===== src/rtl/vc_pkg.sv =====
// Shared definitions for the virtual-channel pop scheduler: mode selectors,
// FSM state encoding and a pointer-width helper.
package vc_pkg;

    localparam int MODE_PARALLEL = 0;
    localparam int MODE_RR       = 1;

    typedef enum logic [1:0] {
        ST_RUN    = 2'd0,
        ST_PAUSED = 2'd1,
        ST_RESUME = 2'd2
    } state_e;

    // Width of an index into n channels; a single channel still gets one bit.
    function automatic int ptr_width(input int n);
        return (n > 1) ? $clog2(n) : 1;
    endfunction

endpackage


===== src/rtl/vc_rr_arbiter.sv =====
// Combinational round-robin arbiter: grants the first requester at or above
// ptr, wrapping modulo NUM_VC. gnt is suppressed when en is low, but gnt_idx
// and any still report what would have been granted.
module vc_rr_arbiter
    import vc_pkg::*;
#(
    parameter int NUM_VC = 2,
    localparam int PTR_W = ptr_width(NUM_VC)
) (
    input  logic [NUM_VC-1:0] req,
    input  logic [PTR_W-1:0]  ptr,
    input  logic              en,
    output logic [NUM_VC-1:0] gnt,
    output logic [PTR_W-1:0]  gnt_idx,
    output logic              any
);

    int   idx;
    logic found;

    // Scan upward from ptr and latch onto the first requesting channel.
    always_comb begin
        // NOTE: every output gets a default before the loop, so no path leaves a
        // variable unassigned and no latch is inferred; blocking '=' is correct
        // here because later statements must see the earlier updates.
        gnt     = '0;
        gnt_idx = ptr;
        found   = 1'b0;
        idx     = 0;
        any     = |req;
        for (int k = 0; k < NUM_VC; k++) begin
            idx = (int'(ptr) + k) % NUM_VC;
            if (!found && req[idx]) begin
                found   = 1'b1;
                gnt_idx = PTR_W'(idx);
            end
        end
        if (en && any) begin
            gnt[gnt_idx] = 1'b1;
        end
    end

endmodule


===== src/rtl/vc_pop_scheduler.sv =====
// Drains NUM_VC virtual-channel FIFOs: combinational pop strobes, registered
// valid strobes aligned with FIFO read data, global pause with a resume
// hold-off, parallel or round-robin pop policy, saturating debug counters.
module vc_pop_scheduler
    import vc_pkg::*;
#(
    parameter int NUM_VC     = 2,
    parameter int NUM_DEST   = 2,
    parameter int MODE       = MODE_PARALLEL,
    parameter int RESUME_DLY = 2,
    parameter int CNT_W      = 16
) (
    input  logic                    clk,
    input  logic                    reset_L,
    input  logic [NUM_VC-1:0]       vc_empty,
    input  logic [NUM_DEST-1:0]     pause_d,
    input  logic                    enable,
    input  logic                    clr_counts,
    output logic [NUM_VC-1:0]       pop_vc,
    output logic [NUM_VC-1:0]       valid_vc,
    output logic                    paused,
    output logic [NUM_VC*CNT_W-1:0] pop_count
);

    localparam int PTR_W = ptr_width(NUM_VC);
    localparam int DLY_W = (RESUME_DLY > 1) ? $clog2(RESUME_DLY) : 1;
    localparam logic [DLY_W-1:0] DLY_LOAD =
        (RESUME_DLY > 0) ? DLY_W'(RESUME_DLY - 1) : '0;

    state_e              state_q;
    logic [DLY_W-1:0]    hold_q;
    logic                pause_any;
    logic                allow;
    logic [NUM_VC-1:0]   pop;
    logic [NUM_VC-1:0]   valid_q;
    logic [CNT_W-1:0]    cnt_q [NUM_VC];
    logic [CNT_W-1:0]    cnt_d [NUM_VC];

    // Pause blocks pops in the cycle it rises; reset_L gates pops off directly
    // because the state already reads RUN while reset is held.
    assign pause_any = |pause_d;
    assign allow     = reset_L & enable & (state_q == ST_RUN) & ~pause_any;
    assign paused    = (state_q != ST_RUN);
    assign pop_vc    = pop;
    assign valid_vc  = valid_q;

    // Pause / resume hold-off FSM; runs regardless of enable.
    always_ff @(posedge clk or negedge reset_L) begin
        // NOTE: sequential state uses non-blocking '<=' so every flop samples
        // pre-edge values and simulation matches the synthesized registers.
        if (!reset_L) begin
            state_q <= ST_RUN;
            hold_q  <= '0;
        end else begin
            case (state_q)
                ST_RUN: begin
                    if (pause_any) state_q <= ST_PAUSED;
                end
                ST_PAUSED: begin
                    if (!pause_any) begin
                        if (RESUME_DLY == 0) begin
                            state_q <= ST_RUN;
                        end else begin
                            state_q <= ST_RESUME;
                            hold_q  <= DLY_LOAD;
                        end
                    end
                end
                ST_RESUME: begin
                    if (pause_any)         state_q <= ST_PAUSED;
                    else if (hold_q == '0) state_q <= ST_RUN;
                    else                   hold_q  <= hold_q - 1'b1;
                end
                default: state_q <= ST_RUN;
            endcase
        end
    end

    if (MODE == MODE_RR && NUM_VC > 1) begin : g_rr
        logic [PTR_W-1:0]  rr_ptr_q;
        logic [PTR_W-1:0]  rr_ptr_d;
        logic [NUM_VC-1:0] gnt;
        logic [PTR_W-1:0]  gnt_idx;
        logic              any;

        vc_rr_arbiter #(.NUM_VC(NUM_VC)) u_arb (
            .req     (~vc_empty),
            .ptr     (rr_ptr_q),
            .en      (allow),
            .gnt     (gnt),
            .gnt_idx (gnt_idx),
            .any     (any)
        );

        assign pop = gnt;

        // Advance the pointer past the granted channel only when a pop happens.
        always_comb begin
            rr_ptr_d = rr_ptr_q;
            if (allow && any) begin
                rr_ptr_d = (gnt_idx == PTR_W'(NUM_VC - 1)) ? '0 : gnt_idx + 1'b1;
            end
        end

        // Round-robin pointer register.
        always_ff @(posedge clk or negedge reset_L) begin
            if (!reset_L) rr_ptr_q <= '0;
            else          rr_ptr_q <= rr_ptr_d;
        end
    end else begin : g_par
        assign pop = {NUM_VC{allow}} & ~vc_empty;
    end

    // Saturating per-channel counters; clear wins over increment.
    always_comb begin
        for (int i = 0; i < NUM_VC; i++) begin
            cnt_d[i] = cnt_q[i];
            if (clr_counts) begin
                cnt_d[i] = '0;
            end else if (pop[i] && (cnt_q[i] != '1)) begin
                cnt_d[i] = cnt_q[i] + 1'b1;
            end
        end
    end

    // Valid strobes and counter registers.
    always_ff @(posedge clk or negedge reset_L) begin
        // NOTE: the counter array is ordinary flops read by software, so it is
        // reset explicitly rather than left as uninitialized storage.
        if (!reset_L) begin
            valid_q <= '0;
            for (int i = 0; i < NUM_VC; i++) cnt_q[i] <= '0;
        end else begin
            valid_q <= pop;
            for (int i = 0; i < NUM_VC; i++) cnt_q[i] <= cnt_d[i];
        end
    end

    for (genvar i = 0; i < NUM_VC; i++) begin : g_flat
        assign pop_count[i*CNT_W +: CNT_W] = cnt_q[i];
    end

endmodule


===== config.mk =====
export PLATFORM = ihp-sg13g2
export DESIGN_NAME = vc_pop_scheduler
export DESIGN_NICKNAME = d
export VERILOG_FILES = /design/src/rtl/vc_pkg.sv /design/src/rtl/vc_rr_arbiter.sv /design/src/rtl/vc_pop_scheduler.sv
export SDC_FILE = /design/constraint.sdc
export NUM_CORES = 1
export LEC_CHECK = 0
export ABC_AREA = 0
export BUFFER_PORTS_ARGS = -buffer_cell sg13g2_buf_2
export CELL_PAD_IN_SITES_DETAIL_PLACEMENT = 1
export CELL_PAD_IN_SITES_GLOBAL_PLACEMENT = 1
export CORE_MARGIN = 35
export CORE_UTILIZATION = 45
export CTS_CLUSTER_DIAMETER = 60
export CTS_CLUSTER_SIZE = 5
export DETAILED_ROUTE_END_ITERATION = 10
export PLACE_DENSITY = 0.85
export SLEW_MARGIN = 20
export SYNTH_ARGS = -nofsm -noshare
export SYNTH_HDL_FRONTEND = slang
export SYNTH_SLANG_ARGS = --single-unit
export TNS_END_PERCENT = 10

===== constraint.sdc =====
create_clock -name clk -period 3.1 [get_ports clk]
set_clock_uncertainty 0.15 [all_clocks]
set_input_delay 0.93 -clock clk [delete_from_list [all_inputs] [get_ports clk]]
set_output_delay 0.93 -clock clk [all_outputs]
set_load 0.03 [all_outputs]

## Yosys cells after proc, flatten, opt, wreduce, memory -nomap -nowiden

Index checks and enable logic that the tools add are counted.
Widths: inputs -> output; s select.

- Equality and inequality tests: 8
- Bitwise operators: 6
- $mul: 0
- Multiplexer cells: 13
- $add $sub $neg: 3
- Shift-type cells: 0
- Div/mod/pow operators: 0
- Reduce and logical (&&, ||, !) cells: 10
- Order comparisons: 0

Operators with widths:

| cell | number |
|---|---|
| $mux 16 | 4 |
| $add 16x1->16 const B | 2 |
| $ne 16x16->1 const B | 2 |
| $mux 2 | 4 |
| $reduce_bool 2->1 | 4 |
| $ne 2x2->1 const B | 3 |
| $pmux 2 s3 | 1 |
| $reduce_and 3->1 | 2 |
| $and 1x1->1 | 3 |
| $mux 1 | 3 |
| $ne 3x3->1 const B | 1 |
| $and 2x2->2 | 1 |
| $eq 2x1->1 const B | 1 |
| $eq 2x2->1 const B | 1 |
| $logic_and 1x1->1 | 2 |
| $logic_not 2->1 | 1 |
| $not 2->2 | 1 |
| $pmux 1 s2 | 1 |
| $reduce_or 2->1 | 1 |
| $not 1->1 | 1 |
| $sub 1x1->1 const B | 1 |

- ROM bits: 0
- Bits in registers: 37
- Memories kept: 0
- Bits in latches: 0
- Bits in writable memories: 0
- Input port bits: 8

## Longest topological paths before layout

Gate-level depths: netlist (run 1).

- Depth after elaboration: 7
- Depth in mapped cells: 8

## Worst setup path before layout (run 1)

No wires, ideal clock.

- Path type: in2out
- From: in pause_d[0]
- To: out pop_vc[0]
- Required time: 2,020 ps
- Slack: 438 ps
- Arrival: 1,582 ps
- Cell stages on the path: 5
- Cells stage by stage: or3_1 > buf_2 > or3_2 > buf_2 > inv_1

- Cells in the longest elaborated chain, start to end: 4

RTL lines:

| what | RTL line | text |
|---|---|---|
| from (decl) | vc_pop_scheduler.sv:16 | `input logic [NUM_DEST-1:0] pause_d,` |
| $reduce_or 2->1 | vc_pop_scheduler.sv:41 | `assign pause_any = \|pause_d;` |
| $not 1->1 | vc_pop_scheduler.sv:42 | `assign allow = reset_L & enable & (state_q == ST_RUN) & ~pause_any;` |
| $and 1x1->1 | vc_pop_scheduler.sv:42 |  |
| $and 2x2->2 | vc_pop_scheduler.sv:111 | `assign pop = {NUM_VC{allow}} & ~vc_empty;` |
| to (decl) | vc_pop_scheduler.sv:19 | `output logic [NUM_VC-1:0] pop_vc,` |

No other way between the ends.

## Worst setup path after layout (run 1)

Same ends and word-level chain as after synthesis.

==> results of run 1 <==
==> stage by stage <==
stage	power, mW	instance area [um2]	setup slack, ps	hold WS [ps]	utilization, %
floorplan	0.665	3420	438	120	-
global placement	0.680	3860	309	138	53.5
detailed placement	0.681	3860	291	146	53.5
CTS	0.899	4010	288	160	55.5
global route	0.920	4010	240	171	55.5
finish	0.891	4010	294	156	55.5
==> flip-flops by register name, summed over array words and instances (netlist names) <==
name,cells
hold_q,1
pop_count,32
state_q,2
valid_vc,2
==> final cells by class <==
cell class	instances	area share [%]
Multi-Input combinational cell	146	37.8
Clock buffer	9	3.26
Inverter	9	1.22
Clock inverter	3	0.407
Timing Repair Buffer	56	12.1
Sequential cell	37	45.2
==> power groups by stage <==
stage	Clock (mW)	Sequential [mW]	Combinational, mW
finish	0.219	0.646	0.0261
global route	0.245	0.646	0.0289
CTS	0.226	0.646	0.0270
detailed placement	0	0.654	0.0268
global placement	0	0.654	0.0262
floorplan	0	0.654	0.0106
==> kinds of logic after synthesis <==
logic type	after synthesis
and+or+nand+nor	97
xor gates and xnor gates	11
DFF	37
AOI/OAI and AO/OA	32
buffers and inverters	14
muxes	6
==> synthesized netlist by cell type <==
library cell	instances	area, um2
nor3_1	7	63.5
nand3b_1	2	25.4
and4_2	1	16.3
xor2_1	6	87.1
xnor2_1	5	72.6
dfrbpq_1	37	1810
and4_1	4	58.1
o21ai_1	12	109
buf_2	2	18.1
nor4_1	2	21.8
nor2b_1	5	45.4
a21oi_1	20	181
or2_1	3	27.2
nor4_2	2	43.5
nand3_1	9	81.6
or3_1	9	114
nand2_1	11	79.8
mux2_1	4	72.6
nor2_1	24	174
inv_1	9	49.0
and2_1	5	45.4
or2_2	1	10.9
nand4_1	9	98.0
buf_1	3	21.8
nor3_2	2	32.7
mux2_2	2	39.9
or3_2	1	14.5
==> cells in the final DEF (no fill, tap or decap), types with 3 or more instances in the layout <==
cell      netlist  routed
a21oi_1        20      20
and2_1          5       5
and4_1          4       4
buf_1           3      12
buf_2           2      44
buf_4           0       9
dfrbpq_1       37      37
inv_1           9      12
mux2_1          4       4
nand2_1        11      11
nand3_1         9       9
nand4_1         9       9
nor2_1         24      24
nor2b_1         5       5
nor3_1          7       7
o21ai_1        12      12
or2_1           3       3
or3_1           9       9
xnor2_1         5       5
xor2_1          6       6
==> path summary, 6_finish.rpt <==
check | from | end | depth (start not counted)
setup / recovery | pause_d[0] | pop_vc[0] | 5
hold reg to reg | hold_q | hold_q | 2
min in group asynchronous | reset_L | pop_count[25] | 1
max in group asynchronous | reset_L | pop_count[2] | 3
setup reg to reg | pop_count[25] | pop_count[19] | 5
hold / removal | hold_q | hold_q | 2
==> tightest hold or removal path, cell delays in order, from the launching register on <==
cell and delay (ps):
dfrbpq_1 190, nand2_1 40, o21ai_1 40
==> metal layers <==
metal / vias to the layer above / track usage (%) / wire, um
Metal3: 16 / 6.76 / 3340
Metal2: 700 / 10.7 / 4130
Metal4: 0 / 0 / 85
Metal1: 851 / - / -
Metal5: - / 0 / 0
==> flow_summary.toml, run 1 <==
[worst_setup_path]
cp.arrival_ps = 1730
reg2reg_setup_slack_ps = 1450
crit_buf_inv = 3
crit_required_ps = 2020
cp_common_cell = "buf_2"
cpLargestDelayFamily = "simple AND/OR/NAND/NOR gates"
path_cells = "buf_2 -> or3_1 -> or3_2 -> inv_1 -> buf_2"
crit_path_max_incr_delay_ps = 250
critPathMaxFanout = 6
worstSetupEndpointType = "output pin"
crit_type = "in2out"
critPathLaunchType = "input pin"
cpMaxStageDelayCell = "or3_2"

[drt]
num_vias = 1567
viasPerCell = 6.03
firstDrtPassIters = 4
drt_iter0_drc = 81
routed_wl_um = 7560
wire_per_inst_um = 29.1
post-route-drc-count = 0
drtAntennaViolNets = 0

[power]
p_sw_uw = 129
power.share.switching_pct = 14.4
power_frac_comb_pct = 2.9
power_per_cell_area_nw_per_um2 = 222
internal_power_uw = 762
p_clk_share_pct = 24.5
seq_power_share_pct = 72.5
irDropWorstVdd_uv = 1250
p_leak_nw = 195

[cts]
cts_tree = "done"
cts_max_path_buffers = 2
cts.htree.levels = 3
cts_resized = 0
cts_sinks = 37
cts-buffers-inserted = 9
cts_setup_buffers = 0
clk_latency_ps = 220
clk_pin_slew_ps = 40
ctsRootBufferMaster = "buf_4"
cts.hold.buffers_added = 0

[synth]
syn_area_um2 = 3420
ys_ff_latch = 37
synth.mux.area_fraction_pct = 3.29
synth_nets = 205
synth_compound_area_share_pct = 8.50
synthCells = 197
synth-xor-area-share_pct = 4.67
yosysSeqAreaShare_pct = 53.1
synth_comb_area_leader = "simple AND/OR/NAND/NOR gates"
postSynthAreaPerCell_um2 = 17.3
ys_warn_count = 1
synth_simple_gate_area_share_pct = 27.9
ys_types = 27

[die]
die_area_um2 = 24700
fp-row-count = 22
n_tap_cell = 0
core_area_um2 = 7220
io_pins = 45
die_w_um = 157
die_h_um = 157
initial_utilization_pct = 47.3

[final_layout]
fin_nets = 267
stdcell_count = 260
regArea_um2 = 1810
fill_cells = 484
drive_gt1_share_pct = 23.8
diodes = 0
multiInputGateArea_um2 = 1520
syn2layout_area_growth_pct = 17.4

[sta]
tns_ps = 0
fmax_ghz = 0.356
period_minus_slack_ps = 2810
period_share_pct = 90.5
relSlewSlack_pct = 84.7
drv_fanout = 0
grt_setup_unrepaired = "false"
drv_slew = 0
tightest_slew_ps = 383
finalHoldViolations = 0
setup_viol = 0

[job]
cap_violations = 0

[status]
status = "complete, no violations"

[placed_design]
hpwlAfterDp_um = 6030
gp_congestion = 0.508
dp.cells = 248
io_buffers = 44

[global_route]
gr-total-overflow = 0
grt_max_degree = 9
antenna_found_initial = 0
track_usage_pct = 4.26
grt_pass1_wl_um = 11500
grt_pass1_vias = 1682

[min_path]
hold_path.class = "reg2reg"
Power figures use the tool's default switching activity.
==> inputs of run 2 (changes only) <==
- ABC_AREA: 0 -> 1
- PLACE_DENSITY: 0.85 -> 0.87
==> run 2 against run 1 <==
  * Non-clock buffer count grew 5
  * Largest power group unchanged
  * Sequential cell count is the same
  * Largest cell class unchanged
  * Critical path depth is the same
  * Count of clock-buffer cells in the layout is the same
  * Critical endpoint unchanged
  * Critical path type unchanged
  * Die area grew 4.4%
==> flow_summary.toml, run 2 <==
[synth]
synth_nets = 275
ys_top_cells_by_area = "dfrbpq_1 49%, nand2_1 13%, nand3_1 7.4%"
synthCells = 267
postSynthAreaPerCell_um2 = 13.8
yosysSeqAreaShare_pct = 49.1
yosysTopAreaCellShare_pct = 49.1
netlist_top_cells_count = "66 x nand2_1, 37 x dfrbpq_1, 35 x nor2_1"
synth.most_common_cell = "nand2_1"
synth_largest_area_cell = "dfrbpq_1"
syn_area_um2 = 3690
synth-main-ff-cell = "dfrbpq_1"
ys_warn_count = 1
ys_ff_latch = 37
ys_types = 19

[power]
p_sw_uw = 147
p_leak_nw = 201
power.share.switching_pct = 16.0
internal_power_uw = 774
power.total_uw = 922
power_frac_comb_pct = 4.8
irDropWorstVdd_uv = 1800
seq_power_share_pct = 71.2
p_clk_share_pct = 24.0
power_per_cell_area_nw_per_um2 = 216

[global_route]
track_usage_pct = 4.47
grt.busiest_layer = "Metal2"
grt_use_metal3_pct = 6.56
grt_pass1_wl_um = 13100
gr-total-overflow = 0
antenna_found_initial = 0
grt_max_degree = 9
use_metal4_pct = 0
use_metal2_pct = 11.9
grt_pass1_vias = 1988

[drt]
num_vias = 1888
wire_per_inst_um = 25.3
wl_metal4_um = 136
post-route-drc-count = 0
firstDrtPassIters = 4
drt_iter0_drc = 64
viasPerCell = 5.70
drtAntennaViolNets = 0
routed_wl_um = 8390
dr_wl_metal3_um = 3430
wl_metal2_um = 4820

[sta]
tns_ps = 0
drv_slew = 0
grt_setup_unrepaired = "false"
fmax_ghz = 0.378
final.setup.worst_slack_ps = 457
setup_viol = 0
finalHoldViolations = 0
period_minus_slack_ps = 2640
period_share_pct = 85.3
drv_fanout = 0
tightest_slew_ps = 327
relSlewSlack_pct = 87.0

[status]
status = "complete, no violations"

[cts]
clk_latency_ps = 230
ctsRootBufferMaster = "buf_4"
clk_pin_slew_ps = 40
cts_resized = 0
cts.htree.levels = 3
cts.hold.buffers_added = 0
cts-buffers-inserted = 9
cts_setup_buffers = 0
cts_sinks = 37
cts_tree = "done"
cts_max_path_buffers = 2

[worst_setup_path]
critPathMaxFanout = 3
crit_required_ps = 2020
critPathLaunchType = "input pin"
crit_type = "in2out"
cp.arrival_ps = 1560
worstSetupEndpointType = "output pin"

[final_layout]
fin_nets = 338
syn2layout_area_growth_pct = 15.5
final_common_cell = "nand2_1"
mostFrequentLayoutCells = "66 x nand2_1, 44 x buf_2, 37 x dfrbpq_1"
drive_gt1_share_pct = 20.2
largest_reg_flops = 32
stdcell_count = 331
diodes = 0
stdcell_area_um2 = 4260

[job]
cap_violations = 0

[placed_design]
io_buffers = 44
dp.cells = 319
dp_slack_ps = 454
hpwlAfterDp_um = 6660
placed_area_um2 = 4120
gp_congestion = 0.494

[die]
core_area_um2 = 7850
die_w_um = 161
io_pins = 45
die_h_um = 161
fp-row-count = 23
initial_utilization_pct = 47.1
n_tap_cell = 0
die_area_um2 = 25800

[min_path]
hold_path.class = "reg2reg"
[run 2: power groups by stage]
| stage | Sequential (mW) | Clock [mW] | Combinational [mW] |
|---|---|---|---|
| floorplan | 0.667 | 0 | 0.0201 |
| detailed placement | 0.664 | 0 | 0.0451 |
| CTS | 0.656 | 0.226 | 0.0453 |
| global route | 0.656 | 0.244 | 0.0495 |
| global placement | 0.664 | 0 | 0.0444 |
| finish | 0.656 | 0.221 | 0.0442 |
[run 2: routing by layer]
metal / up-vias / part of all wire (%)
Metal2: 852 / 57
Metal5: - / 0
Metal4: 0 / 1.6
Metal1: 1012 / -
Metal3: 24 / 41
[run 2: kinds of logic (layout without fill, tap and decap cells)]
family | Yosys count | count (layout) | synth area share, %
flip-flops | 37 | 37 | 49.1
buffers and inverters | 40 | 104 | 7.22
AO/OA/AOI/OAI | 10 | 10 | 2.46
AND/OR/NAND/NOR | 180 | 180 | 41.2
[run 2: layout make-up]
| type | count | area, um2 |
|---|---|---|
| clock inverters | 3 | 16.3 |
| multi-input cells | 190 | 1610 |
| inverters | 31 | 169 |
| clock buffers | 9 | 131 |
| repair buffers | 61 | 523 |
| flip-flops and latches | 37 | 1810 |
| fillers | 593 | 3580 |
[run 2: stage by stage]
stage	utilization [%]	hold slack [ps]
floorplan	-	113
global route	54.3	165
detailed placement	52.5	132
CTS	54.3	144
global placement	52.5	131
finish	54.3	140
[run 2: worst paths after layout]
| check | slack (ps) | startpoint | to | cells past startpoint |
|---|---|---|---|---|
| min | 140 | state_q[1] | state_q[0] | 1 |
| max in group asynchronous | 1470 | reset_L | pop_count[10] | 3 |
| max reg2reg | 680 | pop_count[0] | pop_count[12] | 12 |
| max | 460 | pause_d[0] | pop_vc[0] | 5 |
| min reg2reg | 140 | state_q[1] | state_q[0] | 1 |
| min in group asynchronous | 810 | reset_L | pop_count[24] | 1 |
[run 2: worst max-delay path, cell delays in order]
cell     delay (ps)
buf_2            60
nor2_1          110
nand4_1         150
nor2_1          150
buf_2           160
